===== config.mk =====
export PLATFORM = ihp-sg13g2
export DESIGN_NAME = hand_walker_flat
export DESIGN_NICKNAME = d
export VERILOG_FILES = /design/src/rtl/hand_walker_if.sv /design/src/rtl/hand_walker.sv /design/src/flat_wrapper.sv
export SDC_FILE = /design/constraint.sdc
export NUM_CORES = 1
export LEC_CHECK = 0
export BUFFER_PORTS_ARGS = -buffer_cell sg13g2_buf_4
export CORE_MARGIN = 25
export CORE_UTILIZATION = 30
export DETAILED_ROUTE_END_ITERATION = 12
export GPL_TIMING_DRIVEN = 0
export HOLD_SLACK_MARGIN = 0.06
export PLACE_DENSITY_LB_ADDON = 0.05
export SLEW_MARGIN = 20
export SYNTH_ARGS = -nofsm -noshare
export SYNTH_HDL_FRONTEND = slang
export SYNTH_SLANG_ARGS = --single-unit

===== constraint.sdc =====
create_clock -name clk -period 1.24 [get_ports clk]
set_clock_uncertainty 0.1 [all_clocks]
set_input_delay 0.124 -clock clk [delete_from_list [all_inputs] [get_ports clk]]
set_output_delay 0.124 -clock clk [all_outputs]
set_load 0.02 [all_outputs]

===== src/rtl/hand_walker_if.sv =====
// hand_walker_if: start/head, card RAM read bus and card stream of the hand walker.
// HAND_WALKER_SUM_EN adds the rank_sum output.
interface hand_walker_if #(
    parameter int ADDR_W = 10,
    parameter int CARD_W = 6
);
    logic                     start;
    logic [ADDR_W-1:0]        head_addr;
    logic [ADDR_W-1:0]        mem_addr;
    logic                     mem_rd;
    logic [CARD_W+ADDR_W-1:0] mem_rdata;
    logic [CARD_W-1:0]        card;
    logic                     card_valid;
    logic                     card_ready;
    logic [5:0]               count;
    logic                     busy;
    logic                     done;
    logic                     err;
`ifdef HAND_WALKER_SUM_EN
    logic [9:0]               rank_sum;
`endif
    modport slave (
`ifdef HAND_WALKER_SUM_EN
        output rank_sum,
`endif
        input  start, head_addr, mem_rdata, card_ready,
        output mem_addr, mem_rd, card, card_valid, count, busy, done, err
    );
    modport master (
`ifdef HAND_WALKER_SUM_EN
        input  rank_sum,
`endif
        output start, head_addr, mem_rdata, card_ready,
        input  mem_addr, mem_rd, card, card_valid, count, busy, done, err
    );
endinterface


===== src/rtl/hand_walker.sv =====
// hand_walker: walks a hand's linked list in card RAM and streams its cards out.
// HAND_WALKER_SUM_EN adds a running rank_sum of accepted cards.
module hand_walker #(
    parameter int                ADDR_W    = 10,
    parameter int                CARD_W    = 6,
    parameter logic [ADDR_W-1:0] NULL_ADDR = 10'h3FF,
    parameter int                MAX_CARDS = 52
) (
    input logic          clk,
    input logic          resetn,
    hand_walker_if.slave bus
);
    typedef enum logic [2:0] {IDLE, FETCH, WAIT, EMIT, FIN} state_t;
    localparam logic [5:0] LAST = 6'(MAX_CARDS - 1);

    state_t            state_q, state_d;
    logic [ADDR_W-1:0] ptr_q, ptr_d;
    logic [CARD_W-1:0] card_q, card_d;
    logic [5:0]        count_q, count_d;
    logic              err_q, err_d;
    logic              done_q, done_d;
    logic              go, accept;

    assign go             = state_q == IDLE && bus.start;
    assign accept         = state_q == EMIT && bus.card_ready;
    assign bus.mem_addr   = ptr_q;
    assign bus.mem_rd     = state_q == FETCH;
    assign bus.card       = card_q;
    assign bus.card_valid = state_q == EMIT;
    assign bus.count      = count_q;
    assign bus.busy       = state_q != IDLE;
    assign bus.done       = done_q;
    assign bus.err        = err_q;

    always_comb begin
        state_d = state_q;
        ptr_d   = ptr_q;
        card_d  = card_q;
        count_d = count_q;
        err_d   = err_q;
        done_d  = 1'b0;
        case (state_q)
            IDLE: if (bus.start) begin
                ptr_d   = bus.head_addr;
                count_d = '0;
                err_d   = 1'b0;
                state_d = bus.head_addr == NULL_ADDR ? FIN : FETCH;
            end
            FETCH: state_d = WAIT;
            WAIT: begin
                card_d  = bus.mem_rdata[CARD_W+ADDR_W-1:ADDR_W];
                ptr_d   = bus.mem_rdata[ADDR_W-1:0];
                state_d = EMIT;
            end
            EMIT: if (bus.card_ready) begin
                count_d = count_q == 6'(MAX_CARDS) ? count_q : count_q + 6'd1;
                // a list still pointing onward after MAX_CARDS cards must contain a loop
                err_d   = ptr_q != NULL_ADDR && count_q == LAST;
                state_d = ptr_q == NULL_ADDR || count_q == LAST ? FIN : FETCH;
            end
            FIN: begin
                done_d  = !err_q;
                state_d = IDLE;
            end
            default: state_d = IDLE;
        endcase
    end

    always_ff @(posedge clk or negedge resetn) begin
        if (!resetn) begin
            state_q <= IDLE;
            ptr_q   <= '0;
            card_q  <= '0;
            count_q <= '0;
            err_q   <= 1'b0;
            done_q  <= 1'b0;
        end else begin
            state_q <= state_d;
            ptr_q   <= ptr_d;
            card_q  <= card_d;
            count_q <= count_d;
            err_q   <= err_d;
            done_q  <= done_d;
        end
    end

`ifdef HAND_WALKER_SUM_EN
    logic [9:0] sum_q, sum_d;
    assign bus.rank_sum = sum_q;
    always_comb sum_d = go ? '0 : accept ? sum_q + {6'd0, card_q[3:0]} : sum_q;
    always_ff @(posedge clk or negedge resetn) begin
        if (!resetn) sum_q <= '0;
        else sum_q <= sum_d;
    end
`else
    logic unused_go;
    assign unused_go = go ^ accept;
`endif
endmodule

===== src/flat_wrapper.sv =====
// flat-port wrapper written by rule: the top's interface ports become plain ports
module hand_walker_flat 
#(
    parameter int                ADDR_W    = 10,
    parameter int                CARD_W    = 6,
    parameter logic [ADDR_W-1:0] NULL_ADDR = 10'h3FF,
    parameter int                MAX_CARDS = 52
)
  (clk, resetn, bus_start, bus_head_addr, bus_mem_rdata, bus_card_ready, bus_mem_addr, bus_mem_rd, bus_card, bus_card_valid, bus_count, bus_busy, bus_done, bus_err);
  hand_walker_if #(.ADDR_W(ADDR_W), .CARD_W(CARD_W)) bus_i ();
  input logic clk;
  input logic resetn;
  input wire logic [$bits(bus_i.start)-1:0] bus_start;
  input wire logic [$bits(bus_i.head_addr)-1:0] bus_head_addr;
  input wire logic [$bits(bus_i.mem_rdata)-1:0] bus_mem_rdata;
  input wire logic [$bits(bus_i.card_ready)-1:0] bus_card_ready;
  output wire logic [$bits(bus_i.mem_addr)-1:0] bus_mem_addr;
  output wire logic [$bits(bus_i.mem_rd)-1:0] bus_mem_rd;
  output wire logic [$bits(bus_i.card)-1:0] bus_card;
  output wire logic [$bits(bus_i.card_valid)-1:0] bus_card_valid;
  output wire logic [$bits(bus_i.count)-1:0] bus_count;
  output wire logic [$bits(bus_i.busy)-1:0] bus_busy;
  output wire logic [$bits(bus_i.done)-1:0] bus_done;
  output wire logic [$bits(bus_i.err)-1:0] bus_err;
  assign bus_i.start = bus_start;
  assign bus_i.head_addr = bus_head_addr;
  assign bus_i.mem_rdata = bus_mem_rdata;
  assign bus_i.card_ready = bus_card_ready;
  assign bus_mem_addr = bus_i.mem_addr;
  assign bus_mem_rd = bus_i.mem_rd;
  assign bus_card = bus_i.card;
  assign bus_card_valid = bus_i.card_valid;
  assign bus_count = bus_i.count;
  assign bus_busy = bus_i.busy;
  assign bus_done = bus_i.done;
  assign bus_err = bus_i.err;
  hand_walker #(.ADDR_W(ADDR_W), .CARD_W(CARD_W), .NULL_ADDR(NULL_ADDR), .MAX_CARDS(MAX_CARDS)) u_core (.clk(clk), .resetn(resetn), .bus(bus_i));
endmodule

==> results of run 1 <==
[registers in the layout, summed over array words and instances (netlist names)]
| signal | flops |
|---|---|
| u_core.bus.mem_addr | 10 |
| u_core.bus.count | 6 |
| u_core.bus.card | 6 |
| u_core.bus.done | 1 |
| u_core.state_q | 3 |
| u_core.bus.err | 1 |
[worst min-delay path: stages]
cell	delay [ns]
buf_4	0.06
and3_1	0.09
a21oi_1	0.05
nor3_1	0.04
[cells by family after synthesis]
kind of cell	count (synthesis)	share of synthesized area (%)
compound gates	9	3.950
buf+inv	11	4.920
flops	27	50.52
mux	28	20.24
simple gates	55	20.37
[stage by stage]
| step | instances | hold slack (ns) | util (%) |
|---|---|---|---|
| floorplan | 130 | 0.1210 | - |
| global placement | 186 | 0.1748 | 40.82 |
| detailed placement | 197 | 0.1827 | 41.77 |
| CTS | 212 | 0.08350 | 44.69 |
| global route | 215 | 0.08528 | 45.77 |
| finish | 215 | 0.09234 | 45.77 |
[worst paths after layout]
kind                                               start                                  to  slack, ns  cells after the start
setup / recovery           u_core.state_q[0]$_DFFE_PN0P_  u_core.bus.mem_addr[6]$_DFFE_PN0P_       0.07                      8
hold / removal                            bus_card_ready       u_core.state_q[2]$_DFFE_PN0P_       0.09                      4
setup reg to reg           u_core.state_q[0]$_DFFE_PN0P_  u_core.bus.mem_addr[6]$_DFFE_PN0P_       0.07                      8
hold reg to reg               u_core.bus.err$_DFFE_PN0P_           u_core.bus.done$_DFF_PN0_       0.19                      1
max in group asynchronous                         resetn  u_core.bus.mem_addr[4]$_DFFE_PN0P_       0.30                      4
min in group asynchronous                         resetn     u_core.bus.count[4]$_DFFE_PN0P_       0.18                      2
[final cells by class]
cell class / count / area [µm²]
plain buffers: 5 / 96.16
clock inverters: 1 / 5.443
fillers: 500 / 4558
flip-flops and latches: 27 / 1326
multi-input cells: 92 / 1178
inverters: 6 / 34.47
repair buffers: 79 / 1134
clock buffers: 5 / 72.58
[power breakdown]
part           switching, µW  internal (µW)
clock                    187            152
sequential               176           1680
combinational            842           1230
total                   1200           3060
[timing repair]
item | in CTS | in global routing
endpoints found under the setup margin | 24 | 18
setup buffers | 3 | 3
hold buffers | 6 | 0
hold endpoints to repair | 6 | 0
gates cloned | 0 | 0
gates resized for setup | 13 | 8
pin swaps | 3 | 9
[metal layers]
layer | global-route usage, % | part of all wire, % | wire [µm] | up-vias
Metal4 | 0 | 0.74 | 49 | 0
Metal1 | - | - | - | 672
Metal2 | 10.71 | 53 | 3527 | 564
Metal5 | 0 | 0 | 0 | -
Metal3 | 7.313 | 46 | 3021 | 8
[cell usage in the layout (no fill, tap or decap), drive strengths merged]
master       count
a21o             6
a21oi            2
and3             1
and4             1
buf             83
dfrbpq          27
dlygate4sd3      6
inv              7
mux2            28
nand2            6
nand2b           6
nand3            6
nand3b           2
nand4            7
nor2             3
nor2b            2
nor3            13
nor4             5
o21ai            1
or2              2
or4              1
==> summary.md, run 1 <==
| Metric | Value |
|---|---|
| CP Class | `reg -> reg` |
| I/O pin total | `57` |
| Die width | `between 100 and 150 µm` |
| Syn Area/Cell | `20.14 µm²` |
| Clock tree from TritonCTS | `done` |
| Via count of the first global-routing pass | `1391` |
| Total power | `4260 µW` |
| Placed wire-length estimate after detailed placement | `5.331 mm` |
| Antenna cells | `0` |
| Final count of hold timing violations | `0` |
| Number of failing setup endpoints in the final timing report | `0` |
| Number of sinks on the clock net | `27` |
| Placement Cell Area | `3511 µm²` |
| H-tree depth | `2` |
| Slowest cell on the critical path | `dfrbpq_2` |
| Vias after detailed routing | `~1200` |
| Average wire per standard cell | `30.69 µm` |
| Clock slew seen by the registers of the worst setup and hold paths | `0.05 ns` |
| Share of the synthesized area in the top cell type | `50.52%` |
| Sequential fraction of the synthesis area | `50.52%` |
| Max-slew violation total from the final report | `0` |
| 1st-iter DRT viols | `77` |
| Pre-CTS setup slack | `-0.2899 ns` |
| Leading area contributor after synthesis | `dfrbpq_1` |
| Vias per cell | `5.786` |
| Cell row count | `24` |
| Power per unit of standard cell area | `roughly 1100 nW/µm²` |
| Most repeated cell in the gate-level netlist after synthesis | `dfrbpq_1` |
| Height of the die | `roughly 140 µm` |
| Leakage | `0.3164 µW` |
| IR drop worst, VDD | `approximately 0.026 V` |
| Worst stage delay on the critical path | `0.21 ns` |
| Crit path required time | `approximately 1.2 ns` |
| Synth top cells by count | `27 x dfrbpq_1, 16 x mux2_1, 13 x nor3_1, 12 x mux2_2, 7 x nand4_1` |
| Placer Congestion | `0.5078` |
| Setup slack of the critical path after layout | `0.06866 ns` |
| Critical Path Fanout Max | `8` |
| Number of antenna violations at the first check in global routing | `0` |
| Cell types occupying the most area after synthesis | `dfrbpq_1 51%, mux2_1 11%, mux2_2 9.1%` |
| TAP cells | `0` |
| Most common flop cell mapped by yosys | `dfrbpq_1` |
| Nature of the critical path startpoint | `flip-flop` |
| Total of flip-flops plus latches after synthesis | `27` |
| Routed WL | `6.599 mm` |
| Port Buffers | `56` |
| First drt pass iteration count | `4` |
| Die ar. | `20570 µm²` |
| Core ar. | `8404 µm²` |
| Drc violations | `0` |
| First-pass GRT wire length | `9.720 mm` |
| Total negative setup slack | `0 ns` |
| CTS buffer count | `5` |
| Count of nets left with antenna violations after detail routing | `0` |
| Least-Margin Pin Slew | `just under 0.3 ns` |
| Family with the most delay on the worst path | `buffers and inverters` |
| Clock latency on the worst-skew pair | `about 0.20 ns` |
| Initial standard-cell utilization of the core | `around 31%` |
| CP Capture Type | `flip-flop` |
| All-layer global routing usage | `around 4.4%` |
| Worst Path Arrival | `1.15 ns` |
| Cell Chain, Critical Path | `buf_16 -> buf_8 -> nor2_2 -> nand2_2 -> buf_8 -> buf_8 -> mux2_1 -> mux2_1` |
| Outcome | `completed` |
| Layout area overhead | `46.92%` |
| Worst path buffer plus inverter count | `4` |
| Pin count of the biggest net entering global routing | `9` |
| FMAX | `~850 MHz` |
| Rel. slew slack | `88.40%` |
| CTS root buffer | `buf_4` |
| Maximum count of clock buffers along a single path | `2` |
| Number of nets produced by synthesis | `160` |
| Fraction of layout instances using a drive strength above 1 | `between 40% and 50%` |
| Netlist Area Pre-Place | `2618 µm²` |
| Aggregate global routing overflow | `0` |
| Final period util | `a little over nine tenths` |
| Design Area, Final | `3847 µm²` |
| Layout net count | `246` |
| Crit path top cell by count | `buf_8` |
| Number of max-fanout violations in the final report | `0` |
| Total of max-cap violations | `0` |
| Post-synthesis instance total | `130` |
| Number of warnings printed during yosys synthesis | `1` |
| Worst Hold Class | `in -> reg` |
| Count of unique library cells instantiated by Yosys | `27` |
| Min cycle time layout | `1.171 ns` |
Power figures use the tool's default switching activity.
==> inputs of run 2 (changes only) <==
- CORE_UTILIZATION: 30 -> 50
- RECOVER_POWER: unset -> 100
==> summary.md, run 2 (synthesis gave the netlist of run 1 again) <==
| Metric | Value |
|---|---|
| Commonest non-fill, non-tap cell in the layout | `buf_4 (unchanged)` |
| I/O pin total | `57 (unchanged)` |
| CTS buffer count | `5 (unchanged)` |
| Maximum count of clock buffers along a single path | `2 (unchanged)` |
| P_int | `2795 µW (was 3055 µW)` |
| Startpoint of the worst setup timing path | `u_core.state_q[0]$_DFFE_PN0P_ (unchanged)` |
| Combinational power share | `45.3% (was 48.6%)` |
| Height of the die | `122.4 µm (was 143.4 µm)` |
| Crit path required time | `1.22 ns (about the same)` |
| Final core utilization | `74.27% (was 45.77%)` |
| CP Capture Type | `flip-flop (unchanged)` |
| Vias after detailed routing | `1327 (was 1244)` |
| All-layer global routing usage | `5.865% (was 4.409%)` |
| Final count of hold timing violations | `0 (unchanged)` |
| Power per unit of standard cell area | `1102 nW/µm² (was 1107 nW/µm²)` |
| Max-slew violation total from the final report | `0 (unchanged)` |
| Nature of the critical path startpoint | `flip-flop (unchanged)` |
| Non-Filler Instances | `212 (was 215)` |
| 1st-iter DRT viols | `83 (was 77)` |
| Least-Margin Pin Slew | `0.3673 ns (was 0.2909 ns)` |
| Cell row count | `18 (was 24)` |
| Clock latency on the worst-skew pair | `0.20 ns (about the same)` |
| Clock slew seen by the registers of the worst setup and hold paths | `0.05 ns (about the same)` |
| Pin count of the biggest net entering global routing | `9 (unchanged)` |
| Register-to-register setup slack | `0.04 ns (was 0.07 ns)` |
| Placement Cell Area | `3511 µm² (unchanged)` |
| Most used routing layer | `Metal2 (unchanged)` |
| Grt Metal4 use | `0% (unchanged)` |
| Net Sw Power | `1189 µW (was 1204 µW)` |
| Count of nets left with antenna violations after detail routing | `0 (unchanged)` |
| Commonest non-fill, non-tap cells in the layout | `40 x buf_4, 30 x buf_1, 25 x dfrbpq_1 (was 61 x buf_4, 25 x dfrbpq_1, 16 x mux2_1)` |
| RR Endpoint | `u_core.bus.mem_addr[8]$_DFFE_PN0P_ (was u_core.bus.mem_addr[6]$_DFFE_PN0P_)` |
| Multi-input logic area | `1178 µm² (unchanged)` |
| Number of failing setup endpoints in the final timing report | `0 (unchanged)` |
| Worst Path Arrival | `1.18 ns (was 1.15 ns)` |
| Min cycle time layout | `1.196 ns (was 1.171 ns)` |
| IR drop worst, VDD | `0.01044 V (was 0.02593 V)` |
| Critical Path Fanout Max | `8 (unchanged)` |
| First drt pass iteration count | `4 (unchanged)` |
| Via count of the first global-routing pass | `1330 (was 1391)` |
| Sequential cell area | `1326 µm² (unchanged)` |
| Number of sinks on the clock net | `27 (unchanged)` |
| CP Class | `reg -> reg (unchanged)` |
| Placed cell count | `197 (unchanged)` |
| Die width | `122.4 µm (was 143.4 µm)` |
| Start of the worst register-to-register path | `u_core.state_q[0]$_DFFE_PN0P_ (unchanged)` |
| Final period util | `96.48% (was 94.46%)` |
| Unrepaired setup endpoints after global routing | `true` |
| Routing usage on Metal3 | `8.813% (was 7.313%)` |
| Total of max-cap violations | `0 (unchanged)` |
| Antenna cells | `0 (unchanged)` |
| Port Buffers | `56 (unchanged)` |
| Share of total power consumed by net switching | `29.85% (was 28.27%)` |
| Average wire per standard cell | `30.67 µm (was 30.69 µm)` |
| CTS root buffer | `buf_4 (unchanged)` |
| Largest register FFs | `10 (unchanged)` |
| FMAX | `835.8 MHz (was 853.7 MHz)` |
| Worst Hold Class | `in -> reg (unchanged)` |
| Routed WL | `6.501 mm (was 6.599 mm)` |
| Rel. slew slack | `85.35% (was 88.40%)` |
| Filler cell count in the final layout | `201 (was 500)` |
| Outcome | `completed (unchanged)` |
| Worst Reg2Reg Path Length in Cells | `8 (unchanged)` |
| Layout area overhead | `38.05% (was 46.92%)` |
| Placed wire-length estimate after detailed placement | `5.072 mm (was 5.331 mm)` |
| Placer Congestion | `0.5388 (was 0.5078)` |
| Layout net count | `243 (was 246)` |
| Design Area, Final | `3614 µm² (was 3847 µm²)` |
| Number of antenna violations at the first check in global routing | `0 (unchanged)` |
| Initial standard-cell utilization of the core | `53.80% (was 31.15%)` |
| Leakage | `0.1102 µW (was 0.3164 µW)` |
| Die ar. | `14970 µm² (was 20570 µm²)` |
| Number of max-fanout violations in the final report | `0 (unchanged)` |
| TAP cells | `0 (unchanged)` |
| Core ar. | `4866 µm² (was 8404 µm²)` |
| Total power | `3984 µW (was 4260 µW)` |
| Clock network power share | `8.6% (was 8.0%)` |
| Routing usage on Metal2 | `15.44% (was 10.71%)` |
| Clock tree from TritonCTS | `done (unchanged)` |
| Sequential fraction of design power | `46.2% (was 43.5%)` |
| Drc violations | `0 (unchanged)` |
| First-pass GRT wire length | `9.309 mm (was 9.720 mm)` |
| Vias per cell | `6.259 (was 5.786)` |
| Crit path capture | `u_core.bus.mem_addr[8]$_DFFE_PN0P_ (was u_core.bus.mem_addr[6]$_DFFE_PN0P_)` |
| Aggregate global routing overflow | `0 (unchanged)` |
| H-tree depth | `2 (unchanged)` |
| Fraction of layout instances using a drive strength above 1 | `31.13% (was 42.33%)` |
==> run 2: changes by cell type in the layout (fill, tap and decap cells not counted) <==
cell           before  now
inv_2               1    0
buf_2               4    5
inv_1               6    7
dlygate4sd2_1       0    1
buf_1              10   30
buf_8               7    3
buf_4              61   40
==> run 2: worst min-delay path by stage <==
stage	from	end	slack [ns]	cells past startpoint
6_report	bus_card_ready	u_core.state_q[1]$_DFFE_PN0P_	0.11	3
5_1_grt	bus_head_addr[0]	u_core.bus.mem_addr[0]$_DFFE_PN0P_	0.11	3
4_1_cts	bus_card_ready	u_core.state_q[1]$_DFFE_PN0P_	0.11	3
3_5_place_dp	u_core.bus.err$_DFFE_PN0P_	u_core.bus.done$_DFF_PN0_	0.18	1
3_3_place_gp	u_core.bus.err$_DFFE_PN0P_	u_core.bus.done$_DFF_PN0_	0.17	1
2_1_floorplan	resetn	u_core.bus.card[0]$_DFFE_PN0P_	0.12	0
==> run 2: timing repair <==
item	4_1_cts	5_1_grt
gates resized for setup	11	5
hold buffers	6	0
setup buffers	1	2
setup endpoints to repair	22	18
endpoints found under the hold margin	6	0
pin swaps	2	4
==> run 2: layer usage <==
| metal | wire, µm | vias up |
|---|---|---|
| Metal1 | - | 664 |
| Metal2 | 3561 | 619 |
| Metal3 | 2755 | 42 |
| Metal4 | 178 | 2 |
| Metal5 | 5 | - |
==> run 2: through the flow <==
stage / setup TNS (ns) / worst slack, ns / hold slack [ns]
2_1_floorplan: 0 / 0.1800 / 0.1210
3_3_place_gp: 0 / 0.07689 / 0.1716
3_5_place_dp: -2.654 / -0.2556 / 0.1790
4_1_cts: 0 / 0.001548 / 0.1100
5_1_grt: -0.03912 / -0.01537 / 0.1141
6_report: 0 / 0.04361 / 0.1147
==> run 2: final cells by class <==
class | count | share of cell area [%]
clock buffer | 5 | 2.008
sequential | 27 | 36.70
timing repair buffer | 76 | 25.00
multi-input combinational | 92 | 32.58
buffer | 5 | 2.661
clock inverter | 1 | 0.1506
inverter | 6 | 0.9036
==> run 2: critical path, stage by stage (launching register included) <==
cell      delay (ns)
dfrbpq_2        0.21
buf_16          0.08
buf_8           0.08
nor2_2          0.08
nand2_2         0.09
buf_8           0.09
buf_4           0.10
mux2_1          0.14
mux2_1          0.11
==> run 2: power groups by stage <==
stage / logic [µW] / clock network, µW / registers [µW]
after global placement: 1710 / 0 / 1880
after global routing: 1930 / 379 / 1880
after floorplan: 924 / 0 / 2020
after CTS: 1920 / 347 / 1850
final: 1800 / 342 / 1840
after detailed placement: 1830 / 0 / 1870
==> inputs of run 3 (changes only) <==
- CELL_PAD_IN_SITES_DETAIL_PLACEMENT: unset -> 0
- CELL_PAD_IN_SITES_GLOBAL_PLACEMENT: unset -> 1
- CORE_UTILIZATION: 50 -> 40
==> summary.md, run 3 (synthesis gave the netlist of run 1 again) <==
| Metric | Value |
|---|---|
| Outcome | `completed (unchanged)` |
| Average wire per standard cell | `29.28 µm (was 30.67 µm)` |
| Layout area overhead | `37.77% (was 38.05%)` |
| Setup slack of the critical path after layout | `0.04435 ns (was 0.04361 ns)` |
| Worst Hold Class | `in -> reg (unchanged)` |
| Antenna cells | `0 (unchanged)` |
| Cell Chain, Critical Path | `buf_16 -> buf_8 -> nand3b_1 -> buf_2 -> buf_8 -> nor4_2 -> nor2b_1 -> mux2_1 (was buf_16 -> buf_8 -> nor2_2 -> nand2_2 -> buf_8 -> buf_4 -> mux2_1 -> mux2_1)` |
| Final period util | `96.42% (was 96.48%)` |
| Slowest cell on the critical path | `dfrbpq_2 (unchanged)` |
| Placed wire-length estimate after detailed placement | `5.093 mm (was 5.072 mm)` |
| Number of max-fanout violations in the final report | `0 (unchanged)` |
| Placed cell count | `197 (unchanged)` |
| Number of sinks on the clock net | `27 (unchanged)` |
| P_int | `2781 µW (was 2795 µW)` |
| Rel. slew slack | `88.79% (was 85.35%)` |
| CTS root buffer | `buf_4 (unchanged)` |
| Cell row count | `21 (was 18)` |
| Fraction of layout instances using a drive strength above 1 | `29.91% (was 31.13%)` |
| Placer Congestion | `0.5477 (was 0.5388)` |
| Clock tree from TritonCTS | `done (unchanged)` |
| Total of max-cap violations | `0 (unchanged)` |
| First-pass GRT wire length | `9.590 mm (was 9.309 mm)` |
| Sequential fraction of design power | `46.4% (was 46.2%)` |
| First drt pass iteration count | `4 (unchanged)` |
| Number of failing setup endpoints in the final timing report | `0 (unchanged)` |
| Pre-CTS setup slack | `-0.2766 ns (was -0.2556 ns)` |
| Net Sw Power | `1175 µW (was 1189 µW)` |
| Clock slew seen by the registers of the worst setup and hold paths | `0.05 ns (about the same)` |
| Commonest non-fill, non-tap cells in the layout | `38 x buf_4, 35 x buf_1, 26 x dfrbpq_1 (was 40 x buf_4, 30 x buf_1, 25 x dfrbpq_1)` |
| Die ar. | `17140 µm² (was 14970 µm²)` |
| Vias per cell | `5.953 (was 6.259)` |
| Least-Margin Pin Slew | `0.2810 ns (was 0.3673 ns)` |
| Total power | `3957 µW (was 3984 µW)` |
| Non-Filler Instances | `214 (was 212)` |
| Commonest non-fill, non-tap cell in the layout | `buf_4 (unchanged)` |
| Routed WL | `6.265 mm (was 6.501 mm)` |
| IR drop worst, VDD | `0.006920 V (was 0.01044 V)` |
| Pin count of the biggest net entering global routing | `9 (unchanged)` |
| Filler cell count in the final layout | `351 (was 201)` |
| Final core utilization | `56.69% (was 74.27%)` |
| Initial standard-cell utilization of the core | `41.15% (was 53.80%)` |
| Height of the die | `130.9 µm (was 122.4 µm)` |
| Maximum count of clock buffers along a single path | `2 (unchanged)` |
| Clock network power share | `8.8% (was 8.6%)` |
| Die width | `130.9 µm (was 122.4 µm)` |
| Critical Path Fanout Max | `8 (unchanged)` |
| Aggregate global routing overflow | `0 (unchanged)` |
| Crit path top cell by count | `buf_8` |
| Sequential cell area | `1325 µm² (was 1326 µm²)` |
| Number of antenna violations at the first check in global routing | `0 (unchanged)` |
| CP Capture Type | `flip-flop (unchanged)` |
| Port Buffers | `56 (unchanged)` |
| Nature of the critical path startpoint | `flip-flop (unchanged)` |
| H-tree depth | `2 (unchanged)` |
| I/O pin total | `57 (unchanged)` |
| Power per unit of standard cell area | `1097 nW/µm² (was 1102 nW/µm²)` |
| Final count of hold timing violations | `0 (unchanged)` |
| Combinational power share | `44.8% (was 45.3%)` |
| All-layer global routing usage | `5.063% (was 5.865%)` |
| Share of total power consumed by net switching | `29.71% (was 29.85%)` |
| Min cycle time layout | `1.196 ns (about the same)` |
| Crit path required time | `1.23 ns (was 1.22 ns)` |
| TAP cells | `0 (unchanged)` |
| Via count of the first global-routing pass | `1370 (was 1330)` |
| Clock latency on the worst-skew pair | `0.20 ns (about the same)` |
| CP Class | `reg -> reg (unchanged)` |
| Worst Path Arrival | `1.18 ns (about the same)` |
| Drc violations | `0 (unchanged)` |
| Layout net count | `245 (was 243)` |
| Multi-input logic area | `1178 µm² (unchanged)` |
| Worst stage delay on the critical path | `0.21 ns (about the same)` |
| Largest register FFs | `10 (unchanged)` |
| Count of nets left with antenna violations after detail routing | `0 (unchanged)` |
| CTS buffer count | `5 (unchanged)` |
| 1st-iter DRT viols | `95 (was 83)` |
| Max-slew violation total from the final report | `0 (unchanged)` |
| Leakage | `0.1972 µW (was 0.1102 µW)` |
| Vias after detailed routing | `1274 (was 1327)` |
| Core ar. | `6363 µm² (was 4866 µm²)` |
| FMAX | `836.4 MHz (was 835.8 MHz)` |
[run 3: cell types whose count changed in the layout (fill, tap and decap cells not counted), sizes merged]
cell / before / now
buf: 79 / 82
dlygate4sd2: 1 / 0
[run 3: what timing repair did]
action | CTS | global route
cloned | 0 | 0
hold buffers | 6 | 0
endpoints found under the setup margin | 23 | 12
hold endpoints to repair | 6 | 0
setup buffers | 3 | 2
resized for setup | 10 | 5
pin swaps | 2 | 2
[run 3: cell type report]
| class | count | area share [%] |
|---|---|---|
| sequential | 27 | 36.72 |
| multi-input combinational | 92 | 32.65 |
| timing repair buffer | 78 | 24.90 |
| buffer | 5 | 2.616 |
| clock buffer | 5 | 2.012 |
| inverter | 6 | 0.9557 |
| clock inverter | 1 | 0.1509 |
[run 3: path summary, 6_finish.rpt]
kind,end,cells past startpoint,from,slack [ns]
min reg2reg,u_core.bus.done$_DFF_PN0_,1,u_core.bus.err$_DFFE_PN0P_,0.20
max reg2reg,u_core.bus.err$_DFFE_PN0P_,8,u_core.state_q[0]$_DFFE_PN0P_,0.04
max,u_core.bus.err$_DFFE_PN0P_,8,u_core.state_q[0]$_DFFE_PN0P_,0.04
min in group asynchronous,u_core.bus.mem_addr[8]$_DFFE_PN0P_,2,resetn,0.22
min,u_core.state_q[2]$_DFFE_PN0P_,4,bus_card_ready,0.09
max in group asynchronous,u_core.bus.card[2]$_DFFE_PN0P_,3,resetn,0.47
[run 3: power groups by stage]
| stage | registers (µW) | logic [µW] | clock network (µW) |
|---|---|---|---|
| after global placement | 1880 | 1730 | 0 |
| after detailed placement | 1870 | 1840 | 0 |
| final | 1840 | 1770 | 347 |
| after global routing | 1870 | 1920 | 383 |
| after floorplan | 2020 | 924 | 0 |
| after CTS | 1850 | 1940 | 352 |
[run 3: stage by stage]
stage	setup TNS (ns)	hold slack [ns]	cell area [µm²]
2_1_floorplan	0	0.1210	2618
4_1_cts	0	0.08839	3749
3_5_place_dp	-3.166	0.1864	3511
6_report	0	0.09076	3607
5_1_grt	-0.02114	0.09195	3607
3_3_place_gp	0	0.1862	3431
[run 3: worst max-delay path: cells and delay by family (launching register included)]
family        cells  cell delay, ns
simple gates      3            0.35
mux               1            0.10
flops             1            0.21
buf+inv           4            0.32
[run 3: per-layer routing]
metal	vias up	GRT usage [%]	wire length [µm]
Metal5	-	0	0
Metal4	0	0	61
Metal3	16	8.708	3024
Metal2	588	11.87	3179
Metal1	670	-	-
